--- src/rtl/spi_pkg.sv ---
// spi_pkg -- shared definitions for the SPI slave framer: FSM state encoding
// and the depth of the pin synchronizers.
package spi_pkg;

    typedef enum logic [1:0] {
        IDLE = 2'd0,
        ADDR = 2'd1,
        DATA = 2'd2,
        DONE = 2'd3
    } state_t;

    localparam int SYNC_DEPTH = 2;

endpackage

--- src/rtl/spi_edge_det.sv ---
// spi_edge_det -- SYNC_DEPTH-flop synchronizer for one asynchronous pin, plus
// single-cycle rise/fall pulses derived from the synchronized level.
module spi_edge_det
    import spi_pkg::*;
#(
    parameter bit RST_VAL = 1'b0
) (
    input  logic CLK,
    input  logic RST,
    input  logic din,
    output logic level,
    output logic rise,
    output logic fall
);

    logic [SYNC_DEPTH-1:0] sync_q;
    logic                  prev_q;

    // Synchronizer chain plus one extra flop holding the previous synced level.
    always_ff @(posedge CLK or negedge RST) begin
        if (!RST) begin
            sync_q <= {SYNC_DEPTH{RST_VAL}};
            prev_q <= RST_VAL;
        end else begin
            sync_q <= {sync_q[SYNC_DEPTH-2:0], din};
            prev_q <= sync_q[SYNC_DEPTH-1];
        end
    end

    assign level = sync_q[SYNC_DEPTH-1];
    assign rise  = level & ~prev_q;
    assign fall  = ~level & prev_q;

endmodule

--- src/rtl/spi_slave_framer.sv ---
// spi_slave_framer -- SPI slave receiving {address, data} frames MSB first.
// SCLK, SS and MOSI are synchronized into CLK; all framing uses the synced
// copies, so SCLK half-periods must span at least 4 CLK periods.
// Optional feature macro: SPI_SLAVE_READBACK_EN. When defined, the received
// address is issued on RD_REQ/RD_ADDR and the returned RD_DATA is shifted out
// on MISO during the data phase. When undefined, RD_* is tied off and MISO
// echoes the previous good frame {RX_ADDR, RX_DATA} from the first bit.
module spi_slave_framer
    import spi_pkg::*;
#(
    parameter int ADDR_W = 8,
    parameter int DATA_W = 8,
    parameter int CPOL   = 0,
    parameter int CPHA   = 0
) (
    input  logic              CLK,
    input  logic              RST,
    input  logic              SCLK,
    input  logic              SS,
    input  logic              MOSI,
    output logic              MISO,
    output logic [ADDR_W-1:0] RX_ADDR,
    output logic [DATA_W-1:0] RX_DATA,
    output logic              FRAME_VALID,
    output logic              FRAME_ERR,
    output logic              RD_REQ,
    output logic [ADDR_W-1:0] RD_ADDR,
    input  logic [DATA_W-1:0] RD_DATA
);

    localparam int TOT = ADDR_W + DATA_W;
    localparam int CW  = $clog2(TOT + 2);

    localparam logic [CW-1:0] CNT_ADDR_LAST = CW'(ADDR_W - 1);
    localparam logic [CW-1:0] CNT_DATA_LAST = CW'(TOT - 1);
    localparam logic [CW-1:0] CNT_FULL      = CW'(TOT);
    localparam logic [CW-1:0] CNT_SAT       = CW'(TOT + 1);

    // Synced SCLK level right after a sample edge: rising when CPOL==CPHA.
    localparam bit SAMPLE_LVL = (CPOL == CPHA);

    state_t                state, state_nxt;
    logic   [CW-1:0]       cnt;
    logic   [TOT-1:0]      rx_sr, rx_next;
    logic   [TOT-1:0]      tx_sr, tx_nxt;

    logic                  sclk_lvl, sclk_rise, sclk_fall;
    logic                  ss_lvl, ss_rise, ss_fall;
    logic [SYNC_DEPTH-1:0] mosi_sync;
    logic                  mosi_s;
    logic [SYNC_DEPTH-1:0] settle;
    logic                  armed;
    logic                  sclk_edge, sample, shift, shift_ok, in_frame;

    spi_edge_det #(.RST_VAL(CPOL != 0)) u_sclk_det (
        .CLK   (CLK),
        .RST   (RST),
        .din   (SCLK),
        .level (sclk_lvl),
        .rise  (sclk_rise),
        .fall  (sclk_fall)
    );

    spi_edge_det #(.RST_VAL(1'b1)) u_ss_det (
        .CLK   (CLK),
        .RST   (RST),
        .din   (SS),
        .level (ss_lvl),
        .rise  (ss_rise),
        .fall  (ss_fall)
    );

    // MOSI goes through a matching chain so it stays aligned with synced SCLK.
    always_ff @(posedge CLK or negedge RST) begin
        if (!RST) mosi_sync <= '0;
        else      mosi_sync <= {mosi_sync[SYNC_DEPTH-2:0], MOSI};
    end
    assign mosi_s = mosi_sync[SYNC_DEPTH-1];

    // Arm only after the synced SS reflects the pin and has been seen high, so
    // a reset released mid-frame waits for a genuine SS falling edge.
    always_ff @(posedge CLK or negedge RST) begin
        if (!RST) begin
            settle <= '0;
            armed  <= 1'b0;
        end else begin
            settle <= {settle[SYNC_DEPTH-2:0], 1'b1};
            if (settle[SYNC_DEPTH-1] && ss_lvl) armed <= 1'b1;
        end
    end

    assign sclk_edge = sclk_rise | sclk_fall;
    assign sample    = sclk_edge && (sclk_lvl == SAMPLE_LVL) && (state != IDLE);
    assign shift     = sclk_edge && (sclk_lvl != SAMPLE_LVL) && (state != IDLE);
    // With CPHA=1 the first leading edge presents bit 0, which is already on top.
    assign shift_ok  = shift && ((CPHA == 0) || (cnt != '0));
    assign in_frame  = armed && !ss_lvl;
    assign rx_next   = {rx_sr[TOT-2:0], mosi_s};

    // FSM state register.
    always_ff @(posedge CLK or negedge RST) begin
        if (!RST) state <= IDLE;
        else      state <= state_nxt;
    end

    // FSM next state; SS rising returns to IDLE from anywhere.
    always_comb begin
        state_nxt = state;
        case (state)
            IDLE:    if (ss_fall && armed) state_nxt = ADDR;
            ADDR:    if (sample && cnt == CNT_ADDR_LAST) state_nxt = DATA;
            DATA:    if (sample && cnt == CNT_DATA_LAST) state_nxt = DONE;
            DONE:    state_nxt = DONE;
            default: state_nxt = IDLE;
        endcase
        if (ss_rise) state_nxt = IDLE;
    end

    // Sample counter (saturating) and receive shift register.
    always_ff @(posedge CLK or negedge RST) begin
        if (!RST) begin
            cnt   <= '0;
            rx_sr <= '0;
        end else if (state == IDLE) begin
            cnt <= '0;
        end else if (sample) begin
            if (cnt != CNT_SAT)  cnt   <= cnt + CW'(1);
            if (cnt < CNT_FULL)  rx_sr <= rx_next;
        end
    end

    // Frame completion: exact bit count publishes the frame, anything else errors.
    always_ff @(posedge CLK or negedge RST) begin
        if (!RST) begin
            FRAME_VALID <= 1'b0;
            FRAME_ERR   <= 1'b0;
            RX_ADDR     <= '0;
            RX_DATA     <= '0;
        end else begin
            FRAME_VALID <= 1'b0;
            FRAME_ERR   <= 1'b0;
            if (ss_rise && state != IDLE) begin
                if (cnt == CNT_FULL) begin
                    FRAME_VALID <= 1'b1;
                    RX_ADDR     <= rx_sr[TOT-1:DATA_W];
                    RX_DATA     <= rx_sr[DATA_W-1:0];
                end else begin
                    FRAME_ERR <= 1'b1;
                end
            end
        end
    end

`ifdef SPI_SLAVE_READBACK_EN
    logic [1:0] rd_pend;

    // Readback request after the last address sample; RD_DATA is taken two
    // cycles after the RD_REQ pulse.
    always_ff @(posedge CLK or negedge RST) begin
        if (!RST) begin
            RD_REQ  <= 1'b0;
            RD_ADDR <= '0;
            rd_pend <= '0;
        end else begin
            RD_REQ  <= 1'b0;
            rd_pend <= {rd_pend[0], RD_REQ};
            if (state == ADDR && sample && cnt == CNT_ADDR_LAST) begin
                RD_REQ  <= 1'b1;
                RD_ADDR <= rx_next[ADDR_W-1:0];
            end
        end
    end

    // TX word: cleared while idle; the readback word is loaded one slot below
    // the top so the next shift edge puts its MSB on MISO.
    always_comb begin
        tx_nxt = tx_sr;
        if (state == IDLE && ss_lvl) begin
            tx_nxt = '0;
        end else if (rd_pend[1]) begin
            tx_nxt                  = '0;
            tx_nxt[TOT-1]           = tx_sr[TOT-1];
            tx_nxt[TOT-2 -: DATA_W] = RD_DATA;
        end else if (shift_ok) begin
            tx_nxt = tx_sr << 1;
        end
    end
`else
    logic unused_rd_data;
    assign unused_rd_data = ^RD_DATA;
    assign RD_REQ         = 1'b0;
    assign RD_ADDR        = '0;

    // TX word: reloaded with the last good frame while idle, shifted in-frame.
    always_comb begin
        tx_nxt = tx_sr;
        if (state == IDLE && ss_lvl) tx_nxt = {RX_ADDR, RX_DATA};
        else if (shift_ok)           tx_nxt = tx_sr << 1;
    end
`endif

    // TX register and MISO; MISO is forced low whenever SS is high.
    always_ff @(posedge CLK or negedge RST) begin
        if (!RST) begin
            tx_sr <= '0;
            MISO  <= 1'b0;
        end else begin
            tx_sr <= tx_nxt;
            MISO  <= in_frame ? tx_sr[TOT-1] : 1'b0;
        end
    end

endmodule

--- config.mk ---
export PLATFORM = asap7
export DESIGN_NAME = spi_slave_framer
export DESIGN_NICKNAME = d
export VERILOG_FILES = /design/src/rtl/spi_pkg.sv /design/src/rtl/spi_edge_det.sv /design/src/rtl/spi_slave_framer.sv
export SDC_FILE = /design/constraint.sdc
export NUM_CORES = 1
export LEC_CHECK = 0
export BUFFER_PORTS_ARGS = -buffer_cell BUFx4_ASAP7_75t_R
export CORE_ASPECT_RATIO = 1.2
export CORE_MARGIN = 1
export CORE_UTILIZATION = 40
export CORNER = WC
export CTS_BUF_LIST = BUFx2_ASAP7_75t_R BUFx4_ASAP7_75t_R BUFx8_ASAP7_75t_R
export DETAILED_ROUTE_END_ITERATION = 6
export GPL_TIMING_DRIVEN = 0
export SYNTH_ARGS = -nofsm -noshare
export SYNTH_HDL_FRONTEND = slang
export SYNTH_HIERARCHICAL = 1
export SYNTH_MINIMUM_KEEP_SIZE = 0
export SYNTH_SLANG_ARGS = --single-unit
--- constraint.sdc ---
# times in ps, capacitances in fF
create_clock -name CLK -period 455 [get_ports CLK]
set_clock_uncertainty 20 [all_clocks]
set_input_delay 113.75 -clock CLK [delete_from_list [all_inputs] [get_ports CLK]]
set_output_delay 113.75 -clock CLK [all_outputs]
set_load 5 [all_outputs]
--- asap7_excerpts/config.mk ---
# From asap7/config.mk (excerpt)
# The design's config.mk overrides what is set with ?=.
export DONT_USE_CELLS          = *x1p*_ASAP7* *xp*_ASAP7*
export DONT_USE_CELLS          += SDF* ICG*
export PLACE_DENSITY ?= 0.60
export MIN_ROUTING_LAYER       ?= M2
export MIN_CLK_ROUTING_LAYER   ?= M4
export MAX_ROUTING_LAYER       ?= M7
--- asap7_excerpts/tech.lef ---
# From asap7/lef/asap7_tech_1x_201209.lef (excerpt)
LAYER M1
  TYPE ROUTING ;
  DIRECTION VERTICAL ;
  PITCH 0.036 ;
  WIDTH 0.018 ;
END M1
LAYER M2
  TYPE ROUTING ;
  DIRECTION HORIZONTAL ;
  WIDTH 0.018 ;
  PITCH 0.045 0.036 ;
END M2
LAYER M3
  TYPE ROUTING ;
  DIRECTION VERTICAL ;
  PITCH 0.036 ;
  WIDTH 0.018 ;
END M3
LAYER M4
  TYPE ROUTING ;
  DIRECTION HORIZONTAL ;
  PITCH 0.048 ;
  WIDTH 0.024 ;
END M4
LAYER M5
  TYPE ROUTING ;
  DIRECTION VERTICAL ;
  PITCH 0.048 ;
  WIDTH 0.024 ;
END M5
LAYER M6
  TYPE ROUTING ;
  DIRECTION HORIZONTAL ;
  PITCH 0.064 ;
  WIDTH 0.032 ;
END M6
LAYER M7
  TYPE ROUTING ;
  DIRECTION VERTICAL ;
  PITCH 0.064 ;
  WIDTH 0.032 ;
  TYPE ROUTING ;
  DIRECTION VERTICAL ;
END M7
# From asap7/lef/asap7sc7p5t_28_R_1x_220121a.lef (excerpt)
SITE asap7sc7p5t
  CLASS CORE ;
  SIZE 0.054 BY 0.270 ;
END asap7sc7p5t
--- asap7_excerpts/setRC.tcl ---
# From asap7/setRC.tcl (excerpt)
# kohm/um and fF/um, for estimates until the routed wires are extracted.
set_layer_rc -layer M2 -resistance 4.62311E-02 -capacitance 1.84542E-01
set_layer_rc -layer M3 -resistance 3.63251E-02 -capacitance 1.53955E-01
set_layer_rc -layer M4 -resistance 2.03083E-02 -capacitance 1.89434E-01
set_layer_rc -layer M5 -resistance 1.93005E-02 -capacitance 1.71593E-01
set_layer_rc -layer M6 -resistance 1.18619E-02 -capacitance 1.76146E-01
set_layer_rc -layer M7 -resistance 1.25311E-02 -capacitance 1.47030E-01
set_wire_rc -signal -resistance 3.23151E-02 -capacitance 1.73323E-01
set_wire_rc -clock -resistance 5.13971E-02 -capacitance 1.44549E-01
--- asap7_excerpts/cells.lib ---
/* An excerpt, not the whole library; the values are those that the flow read. It holds, for a
   selection of cell families, the type with the most instances after synthesis. It also covers part
   of the worst setup path after layout. Some of that path's arcs have their delay table, in full.
   The other tables are samples, cut to their first index points. All files have the units and
   conditions of the first. Everything else is left out. */
/* asap7/lib/NLDM/asap7sc7p5t_AO_RVT_SS_nldm_211120.lib.gz */
library (asap7sc7p5t_AO_RVT_SS_nldm_211120) {
  delay_model : table_lookup;
  capacitive_load_unit (1,ff);
  leakage_power_unit : "1pW";
  time_unit : "1ps";
  voltage_unit : "1V";
  nom_temperature : 100;
  nom_voltage : 0.63;
  operating_conditions (PVT_0P63V_100C) {
    process : 1;
    temperature : 100;
    voltage : 0.63;
  }
  power_lut_template (power_template_7x7_x1) {
    variable_1 : input_transition_time;
    variable_2 : total_output_net_capacitance;
  }
  cell (AOI21x1_ASAP7_75t_R) {
    area : 0.11664;
    leakage_power () {
      value : 1808.77;
    }
    pin (Y) {
      direction : output;
      function : "(!A1 * !B) + (!A2 * !B)";
      internal_power () {
        related_pin : "B";
        when : "(!A1 * !A2)";
        rise_power (power_template_7x7_x1) {
          index_1 ("5, 10, 20");
          index_2 ("0.36, 0.72, 1.44");
          values ( \
            "0.200652, 0.203109, 0.205499", \
            "0.197194, 0.198497, 0.201879", \
            "0.193203, 0.194486, 0.19598" \
          );
        }
      }
    }
    pin (A1) {
      direction : input;
      capacitance : 1.02945;
    }
    pin (A2) {
      direction : input;
      capacitance : 0.885352;
    }
    pin (B) {
      direction : input;
      capacitance : 1.06635;
    }
  }
}
/* asap7/lib/NLDM/asap7sc7p5t_INVBUF_RVT_SS_nldm_220122.lib.gz */
library (asap7sc7p5t_INVBUF_RVT_SS_nldm_211120) {
  lu_table_template (delay_template_7x7_x1) {
    variable_1 : input_net_transition;
    variable_2 : total_output_net_capacitance;
  }
  cell (INVx1_ASAP7_75t_R) {
    area : 0.04374;
    leakage_power () {
      value : 707.158;
    }
    pin (Y) {
      direction : output;
      function : "!A";
    }
    pin (A) {
      direction : input;
      capacitance : 0.578766;
    }
  }
  cell (INVx4_ASAP7_75t_R) {
    area : 0.08748;
    pin (Y) {
      direction : output;
      function : "!A";
      timing () {
        related_pin : "A";
        timing_sense : negative_unate;
        timing_type : combinational;
        cell_rise (delay_template_7x7_x1) {
          index_1 ("5, 10, 20, 40, 80, 160, 320");
          index_2 ("2.88, 5.76, 11.52, 23.04, 46.08, 92.16, 184.32");
          values ( \
            "9.30112, 14.0842, 23.317, 41.8386, 78.8539, 152.86, 300.86", \
            "11.1185, 15.8046, 25.1258, 43.6477, 80.6309, 154.612, 302.613", \
            "14.5135, 19.4828, 28.7898, 47.4417, 84.4313, 158.437, 306.26", \
            "19.2144, 26.0585, 36.3191, 54.8211, 92.11, 166.13, 314.061", \
            "25.3503, 34.9555, 49.2317, 70.1159, 106.984, 180.638, 328.333", \
            "33.1468, 46.2314, 66.203, 95.5096, 137.691, 211.106, 358.591", \
            "42.8763, 61.0605, 88.4635, 128.598, 187.184, 272.361, 420.526" \
          );
        }
      }
    }
    pin (A) {
      direction : input;
      capacitance : 2.17094;
    }
  }
}
/* asap7/lib/NLDM/asap7sc7p5t_OA_RVT_SS_nldm_211120.lib.gz */
library (asap7sc7p5t_OA_RVT_SS_nldm_211120) {
  cell (OA21x2_ASAP7_75t_R) {
    area : 0.10206;
    leakage_power () {
      value : 2495.68;
    }
    pin (Y) {
      direction : output;
      function : "(A1 * B) + (A2 * B)";
    }
    pin (A1) {
      direction : input;
      capacitance : 0.513005;
    }
    pin (A2) {
      direction : input;
      capacitance : 0.542924;
    }
    pin (B) {
      direction : input;
      capacitance : 0.531608;
    }
  }
}
/* asap7/lib/NLDM/asap7sc7p5t_SEQ_RVT_SS_nldm_220123.lib */
library (asap7sc7p5t_SEQ_RVT_SS_nldm_220123) {
  lu_table_template (delay_template_7x7) {
    variable_1 : input_net_transition;
    variable_2 : total_output_net_capacitance;
  }
  power_lut_template (passive_power_template_7x1) {
    variable_1 : input_transition_time;
  }
  cell (DFFASRHQNx1_ASAP7_75t_R) {
    area : 0.37908;
    leakage_power () {
      value : 4004.39;
    }
    pin (QN) {
      direction : output;
      function : "IQN";
      timing () {
        related_pin : "CLK";
        timing_sense : non_unate;
        timing_type : rising_edge;
        cell_fall (delay_template_7x7) {
          index_1 ("5, 10, 20, 40, 80, 160, 320");
          index_2 ("0.72, 1.44, 2.88, 5.76, 11.52, 23.04, 46.08");
          values ( \
            "80.3453, 89.6984, 103.894, 124.444, 157.11, 215.258, 327.35", \
            "82.1774, 91.5516, 105.75, 126.286, 158.988, 217.08, 329.112", \
            "85.879, 95.2297, 109.433, 129.978, 162.66, 220.817, 332.963", \
            "92.7843, 102.134, 116.347, 136.878, 169.595, 227.733, 339.94", \
            "103.8, 113.186, 127.4, 147.952, 180.674, 238.76, 350.848", \
            "119.48, 128.851, 143.06, 163.615, 196.357, 254.443, 366.515", \
            "141.763, 151.05, 165.217, 185.76, 218.484, 276.574, 388.898" \
          );
        }
      }
    }
    pin (CLK) {
      direction : input;
      capacitance : 0.433982;
      internal_power () {
        when : "(!D * !RESETN * !SETN * !QN)";
        rise_power (passive_power_template_7x1) {
          index_1 ("5, 10, 20");
          values ( \
            "0.212268, 0.210696, 0.208206" \
          );
        }
      }
    }
    pin (D) {
      direction : input;
      capacitance : 0.527811;
    }
    pin (RESETN) {
      direction : input;
      capacitance : 0.704025;
    }
    pin (SETN) {
      direction : input;
      capacitance : 1.02641;
    }
    ff (IQN,IQNN) {
      clear : "!SETN";
      clocked_on : "CLK";
      next_state : "!D";
      preset : "!RESETN";
    }
  }
}
/* asap7/lib/NLDM/asap7sc7p5t_SIMPLE_RVT_SS_nldm_211120.lib.gz */
library (asap7sc7p5t_SIMPLE_RVT_SS_nldm_211120) {
  lu_table_template (delay_template_7x7_x1) {
    variable_1 : input_net_transition;
    variable_2 : total_output_net_capacitance;
  }
  cell (NAND2x1_ASAP7_75t_R) {
    area : 0.08748;
    leakage_power () {
      value : 1019.9;
    }
    pin (Y) {
      direction : output;
      function : "(!A) + (!B)";
    }
    pin (A) {
      direction : input;
      capacitance : 0.924899;
    }
    pin (B) {
      direction : input;
      capacitance : 0.924444;
    }
  }
  cell (OR4x1_ASAP7_75t_R) {
    area : 0.10206;
    pin (Y) {
      direction : output;
      function : "(A) + (B) + (C) + (D)";
      timing () {
        related_pin : "A";
        timing_sense : positive_unate;
        timing_type : combinational;
        cell_fall (delay_template_7x7_x1) {
          index_1 ("5, 10, 20, 40, 80, 160, 320");
          index_2 ("0.72, 1.44, 2.88, 5.76, 11.52, 23.04, 46.08");
          values ( \
            "50.1902, 56.5222, 66.5801, 83.3008, 112.865, 169.198, 280.721", \
            "50.6596, 56.9817, 67.0799, 83.7848, 113.391, 169.679, 281.2", \
            "52.3696, 58.6737, 68.78, 85.5284, 115.071, 171.416, 282.938", \
            "57.2389, 63.5329, 73.6193, 90.342, 119.919, 176.262, 287.793", \
            "67.2633, 73.7112, 83.9587, 100.724, 130.36, 186.675, 298.191", \
            "81.4114, 87.9599, 98.5347, 115.88, 146.335, 202.887, 314.39", \
            "102.339, 109.308, 120.295, 138.114, 168.306, 225.757, 337.953" \
          );
        }
      }
    }
    pin (A) {
      direction : input;
      capacitance : 0.553988;
    }
    pin (B) {
      direction : input;
      capacitance : 0.50988;
    }
    pin (C) {
      direction : input;
      capacitance : 0.505853;
    }
    pin (D) {
      direction : input;
      capacitance : 0.524946;
    }
  }
}
# --- Word-level counts from Yosys, hierarchy flattened ---
# Cells that the tools add are included.
op_classes:
  add_sub_neg: 1
  multipliers: 0
  n_div: 0
  order_cmp: 1
  eq_ne: 10
  shifts: 0
  mux: 15
  bitwise_logic: 10
  reduce_logical: 21
op_table:
  columns: ["cell", "count"]
  rows:
  - ["2-to-1 mux 16 bit", 2]
  - ["2-to-1 mux 5 bit", 3]
  - ["logical AND 1 bit", 11]
  - ["inequality test 3 bit (second input constant)", 3]
  - ["2-to-1 mux 2 bit", 4]
  - ["case mux 2 bit (4 select lines)", 1]
  - ["nonzero test 2 bit", 4]
  - ["AND reduction 3 bit", 2]
  - ["adder 5 x 1 -> 5 bit (second input constant)", 1]
  - ["== test 5 x 3 -> 1 bit (second input constant)", 1]
  - ["== test 5 x 4 -> 1 bit (second input constant)", 1]
  - ["== test 5 bit (second input constant)", 1]
  - ["less-than comparator 5 bit (second input constant)", 1]
  - ["2-to-1 mux 1 bit", 5]
  - ["inequality test 5 bit (second input constant)", 1]
  - ["inverter 1 bit", 5]
  - ["AND 1 bit", 4]
  - ["== test 2 bit (second input constant)", 2]
  - ["AND reduction 2 bit", 2]
  - ["== test 2 x 1 -> 1 bit (second input constant)", 1]
  - ["zero test 2 bit", 1]
  - ["zero test 1 bit", 1]
  - ["bitwise OR 1 bit", 1]
totals:
  register_bits: 69
  latch_bits: 0
  ram_bits: 0
  romBits: 0
  in_bits: 13
  output_inout_bits: 28
  wordCells: 74
  memories: 0

# --- Logic depth before layout (Yosys ltp) ---
depth:
  depth_word: 9
  mapped_depth: 7
  ltp_nobuf: 6

# --- Hierarchy ---
# The synthesis kept the hierarchy.
by_module_without_submodules:
  columns: ["mod", "instances", "cells_each", "area_each_um2", "seq_area_each_um2"]
  rows:
  - ["spi_slave_framer", 1, 287, 44.017, 23.882]
  - ["spi_edge_det", 2, 8, 1.545, 1.137]

# --- Worst setup path before layout ---
# OpenSTA, ideal clock, no wires.
synth_timing:
  kind: "register to register"
  start: "register u_sclk_det.sync_q[1]"
  end: "register state[0]"
  setup_ps: 10.6
  arrival_time_ps: 402.1
  required_time_ps: 424.4
  slack_ps: 22.3
  path_stages_with_launch: 8
  n_path_buf: 1
  period_less_slack_ps: 432.7
  path_cell_list: "DFFASRHQNx1 INVx4 AND2x4 OAI21x1 OR4x1 OR4x1 OA211x2 BUFx6f"
synth_via:
  word_cells_on_any_way: 11
  cone_classes: "eq/ne: 2; bitwise: 4; reduce/logical: 5"
synth_rtl:
  columns: ["item", "line", "text"]
  rows:
  - ["from (decl)", "spi_edge_det.sv:16", "logic [SYNC_DEPTH-1:0] sync_q;"]
  - ["from (signal assigned)", "spi_edge_det.sv:22", "sync_q <= {SYNC_DEPTH{RST_VAL}};"]
  - ["from (signal assigned)", "spi_edge_det.sv:25", "sync_q <= {sync_q[SYNC_DEPTH-2:0], din};"]
  - ["AND 1 bit *", "spi_edge_det.sv:31", "assign rise = level & ~prev_q;"]
  - ["named net sclk_rise", "spi_slave_framer.sv:47", "logic sclk_lvl, sclk_rise, sclk_fall;"]
  - ["bitwise OR 1 bit *", "spi_slave_framer.sv:92", "assign sclk_edge = sclk_rise | sclk_fall;"]
  - ["logical AND 1 bit * (2 in a row)", "spi_slave_framer.sv:93", "assign sample = sclk_edge && (sclk_lvl == SAMPLE_LVL) && (state != IDLE);"]
  - ["logical AND 1 bit (on tied branches)", "spi_slave_framer.sv:112, spi_slave_framer.sv:111", null]
  - ["inequality test 3 bit (no line)", null, null]
  - ["AND reduction 3 bit (no line) *", null, null]
  - ["to (signal assigned)", "spi_slave_framer.sv:103", "else state <= state_nxt;"]
  - ["to (decl)", "spi_slave_framer.sv:42", "state_t state, state_nxt;"]
# Mark *: on every way through the listed nets, which the timed path passes. The rest lies on a longest branch.
# A chain may end at the register's enable or synchronous reset.

# --- Worst setup path after layout ---
# Ends and elaborated chain as after synthesis.

# --- The excerpt's cells in the synthesized netlist ---
synth_cells_by_type:
  columns: ["cell_type", "count", "total_area_um2"]
  rows:
  - ["DFFASRHQNx1", 69, 26.157]
  - ["INVx1", 38, 1.662]
  - ["AOI21x1", 34, 3.966]
  - ["NAND2x1", 31, 2.712]
  - ["OA21x2", 29, 2.960]
  - ["OR4x1", 2, 0.204]
  - ["INVx4", 2, 0.175]
  - ["types not in the excerpt (26)", 98, 9.273]
  - ["total", 303, 47.108]

# --- Worst setup path after layout, arc by arc ---
# Loads are pin plus wire capacitance. Wire resistance can move a delay away from a plain table lookup.
layout_path_start:
  kind: "register to register"
  launch_clock_arrival_ps: 86.9
layout_path_arcs:
  columns: ["cell_type", "arc", "edge_in_out", "wire_delay_in_ps", "input_transition_ps", "fanout", "load_fF", "arc_delay_ps"]
  rows:
  - ["DFFASRHQNx1", "CLK to QN", "rise to fall", 0.0, 29.3, 1, 2.24, 106.2]
  - ["INVx4", "A to Y", "fall to rise", 0.2, 54.2, 6, 5.60, 28.5]
  - ["AND2x4", "B to Y", "rise to rise", 0.4, 34.7, 3, 2.73, 35.9]
  - ["OAI21x1", "A1 to Y", "rise to fall", 0.2, 18.2, 6, 3.88, 28.0]
  - ["OR4x1", "A to Y", "fall to fall", 0.6, 48.3, 3, 1.71, 67.5]
  - ["OR4x1", "D to Y", "fall to fall", 0.1, 34.2, 2, 1.62, 69.5]
  - ["OA211x2", "A2 to Y", "fall to fall", 0.2, 32.8, 1, 1.22, 55.2]
  - ["BUFx6f", "A to Y", "fall to fall", 0.1, 22.8, 1, 0.55, 27.0]
layout_path_end:
  arrival_time_ps: 506.6
  required_time_ps: 520.7
  slack_ps: 14.0

==> results.md <==
Clock tree:
- CTS placed an instance of BUFx4_ASAP7_75t_R at the clock tree root.
- The number of clock buffers inserted by TritonCTS is 9.
- The number of buffers on the longest clock path is 2.
- The clock slew seen by the registers of the worst setup and hold paths is 32 ps.
- At the later pin of the worst-skew pair, clock insertion delay measures 89 ps.
- TritonCTS built the clock tree.
- The number of cells upsized or downsized after cts is 0.
- Buffers inserted to repair hold after CTS numbered 0.
- The CTS H-tree depth is 3.
- The CTS sink count is 69.
- The number of setup buffers added after CTS is 0.

Cells and area:
- The area growth from synthesis to layout is 20.5%.
- The number of antenna diodes in the final layout is 0.
- The number of inserted filler cells in the final layout is 649.
- Of the cells placed in the final design, the portion with a size suffix greater than 1 is 0.305.
- The final-stage net count is 426.

Floorplanning:
- In this run the count of I/O pins placed on the die edge is 41.
- The die is 11.9 µm wide.
- In this run the core area contains 43 standard-cell rows.
- The die outline area is 165 µm².
- The core region is 114 µm².
- Measured along the y axis, the die boundary spans 13.9 µm.
- The effective utilization at floorplan is 0.413.

Logic synthesis:
- The Yosys warning count is 34.
- The share of flip-flops with an asynchronous set or reset is 1.00.
- The post-synthesis sequential area ratio is 0.555.
- The count of unique library cells instantiated by Yosys is 33.
- The gate count after technology mapping is 303.
- The most used flip-flop cell after synthesis is DFFASRHQNx1_ASAP7_75t_R.
- By area the synthesized netlist is led by DFFASRHQNx1_ASAP7_75t_R, AOI21x1_ASAP7_75t_R, OA21x2_ASAP7_75t_R, NAND2x1_ASAP7_75t_R, AND2x2_ASAP7_75t_R.
- Of the post-synthesis cell area, the dominant cell type holds 0.555.
- The number of register bits inferred by synthesis is 69.
- The library cell occupying the most area in the post-synthesis netlist is DFFASRHQNx1_ASAP7_75t_R.
- The mean area per synthesized cell is 0.155 µm².
- Yosys instantiated no cell more often than DFFASRHQNx1_ASAP7_75t_R.
- The post-synthesis cell area is 47.1 µm².
- By count the netlist is led by DFFASRHQNx1_ASAP7_75t_R, INVx1_ASAP7_75t_R, AOI21x1_ASAP7_75t_R.

Setup path:
- The startpoint kind of the worst setup timing path is a register.
- The source of the worst register-to-register timing path is u_sclk_det/sync_q[1].
- The worst path required time is 521 ps.
- The most prevalent standard cell on the critical path is OR4x1_ASAP7_75t_R.
- The number of buffers and inverters on the critical path is 2.
- The worst setup path is captured at a register.
- Tracing the worst setup path back leads to its startpoint at u_sclk_det/sync_q[1].
- The number of gates on the worst path with buffers counted is 7.
- The arrival time of the worst setup path is 507 ps.
- Along the worst path, the maximum fanout reaches 6.
- The delay contributed by the slowest stage of the critical path is 106 ps.
- The worst setup path is of the register to register kind.
- Among cell families on the critical path, the largest total delay comes from simple AND/OR/NAND/NOR gates.
- The worst register-to-register path has a depth of 7.
- The critical path goes through INVx4, AND2x4, OAI21x1, OR4x1, OR4x1, OA211x2, BUFx6f.
- The slowest stage cell on the critical path is DFFASRHQNx1_ASAP7_75t_R.

Place:
- The half-perimeter wire length after detailed placement is 537 µm.
- Routability-driven placement finished with a final weighted congestion of 0.497.
- Input and output buffers added on the ports amount to 23.

Pwr:
- The switching power is 0.103 mW.
- The part of the total power dissipated in the clock network is 0.254.
- The completed layout was analyzed and its total power is 0.332 mW.
- The internal power component is 0.228 mW.
- Of the total power, the share spent switching nets is 0.310.
- The highest ir drop seen on vdd is 2.65 mV.
- The share of total power dissipated in combinational logic is 0.215.
- The share of total power in sequential cells is 0.531.
- The reported leakage power is 594 nW.
- Power spread over the standard cell area amounts to 5840 nW/µm².

Outcome:
- The run finished with clean final reports.

Drt:
- The number of vias in the routed layout is 2,760.
- The detailed router finished its first iteration with 108 violations.
- Before antenna repair, the detailed router went through 2 iterations.
- The post-route DRC violation count is 0.
- The detailed-route wire length per cell is 1.46 µm.
- The detailed-route vias per instance is 5.49.
- Once detail routing completed, the nets flagged for antenna violations numbered 0.
- The total length of routed wires is 734 µm.

Timing:
- The final total negative setup slack is 0 ps.
- The number of max-slew violations in the final report is 0.
- Of the available clock period, the critical path in the final layout requires 0.969.
- For the pin with the worst max-slew slack, the measured transition is 271 ps.
- The final number of setup-violating endpoints is 0.
- The final number of hold-violating endpoints was 0.
- The worst hold-check slack is 13.3 ps.
- The worst pin sits at a relative slew slack of 0.152.
- Setup repair after global routing left no endpoint under its margin.
- The minimum clock period after layout is 441 ps.
- For this run, the top clock speed supported by timing is 2270 MHz.

Global routing:
- After global routing the overflow that remains totals 0.
- The maximum number of pins on one net before global-route repair is 70.
- The global-route total usage across every layer is 0.0598.
- The via count of the first global-routing pass was 2,727.
- The global-route wire length before repair is 1270 µm.

Worst hold path:
- The worst hold path begins at SS.
- The worst hold path class is input pin to register.
- Counting instances, the worst hold path has a depth of 1.

Run:
- Across the run, the number of max-cap violations was 0.
registers in the layout, summed over array words and instances, names as in the netlist, 2 cells and up:
register	cells
settle	2
tx_sr	16
rx_sr	16
RX_DATA	8
state	2
mosi_sync	2
cnt	5
u_ss_det/sync_q	2
RX_ADDR	8
u_sclk_det/sync_q	2
path summary, 6_finish.rpt:
| path | end | slack, ps |
|---|---|---|
| min | u_ss_det/sync_q[0] | 13 |
| min in group asynchronous | cnt[4] | 46 |
| max | state[0] | 14 |
| max reg2reg | state[0] | 14 |
| min reg2reg | u_sclk_det/sync_q[1] | 46 |
| max in group asynchronous | u_ss_det/prev_q | 250 |
cell type report:
class / count / area [µm²] / area share
Sequential cell: 69 / 26.2 / 0.461
Multi-Input combinational cell: 164 / 16.9 / 0.298
Tie cell: 79 / 3.46 / 0.0609
Tap cell: 86 / 2.51 / 0.0442
Timing Repair Buffer: 24 / 2.42 / 0.0427
Buffer: 26 / 2.04 / 0.0360
Inverter: 40 / 1.84 / 0.0324
Clock buffer: 13 / 1.31 / 0.0231
Clock inverter: 2 / 0.117 / 0.00206
cells in the final DEF (no fill, tap or decap), types with 2 or more instances in the layout:
master	n
AND2x2_ASAP7_75t_R	19
AND2x4_ASAP7_75t_R	3
AND3x1_ASAP7_75t_R	18
AO21x1_ASAP7_75t_R	3
AOI21x1_ASAP7_75t_R	34
BUFx2_ASAP7_75t_R	24
BUFx3_ASAP7_75t_R	5
BUFx4_ASAP7_75t_R	32
DFFASRHQNx1_ASAP7_75t_R	69
INVx1_ASAP7_75t_R	38
INVx2_ASAP7_75t_R	2
INVx4_ASAP7_75t_R	2
NAND2x1_ASAP7_75t_R	31
NOR2x1_ASAP7_75t_R	5
OA211x2_ASAP7_75t_R	2
OA21x2_ASAP7_75t_R	29
OR3x1_ASAP7_75t_R	4
OR4x1_ASAP7_75t_R	2
TIEHIx1_ASAP7_75t_R	70
TIELOx1_ASAP7_75t_R	9
cell families (layout without fill, tap and decap cells):
group,after synthesis,count (layout),share of synthesized area
buf+inv,66,105,0.0823
simple gates,90,90,0.181
other cells,4,79,0.00371
xor+xnor,1,1,0.00340
compound gates,73,73,0.174
flops,69,69,0.555
power groups by stage:
stage	sequential, mW	clock, mW	combinational, mW
CTS	0.177	0.0862	0.0718
floorplan	0.175	0	0.0626
global route	0.179	0.0909	0.0760
global placement	0.179	0	0.0705
finish	0.176	0.0842	0.0713
detailed placement	0.180	0	0.0716
through the flow:
| stage | worst slack, ps | std cells | util | cell area [µm²] |
|---|---|---|---|---|
| floorplan | 22.3 | 378 | - | 50.4 |
| global placement | 12.2 | 487 | 0.484 | 55.2 |
| detailed placement | 8.47 | 487 | 0.484 | 55.2 |
| CTS | 7.07 | 502 | 0.497 | 56.7 |
| global route | 3.79 | 503 | 0.497 | 56.7 |
| finish | 14.0 | 503 | 0.497 | 56.7 |
layer usage:
| layer | vias to the layer above | wire (µm) | GRT usage |
|---|---|---|---|
| M1 | 1104 | - | - |
| M2 | 1530 | 292 | 0.132 |
| M3 | 98 | 377 | 0.121 |
| M4 | 28 | 43 | 0.0198 |
| M5 | 0 | 21 | 0.0218 |
| M6 | 0 | 0 | 0 |
| M7 | - | 0 | 0 |
(Power assumes the default switching activity.)
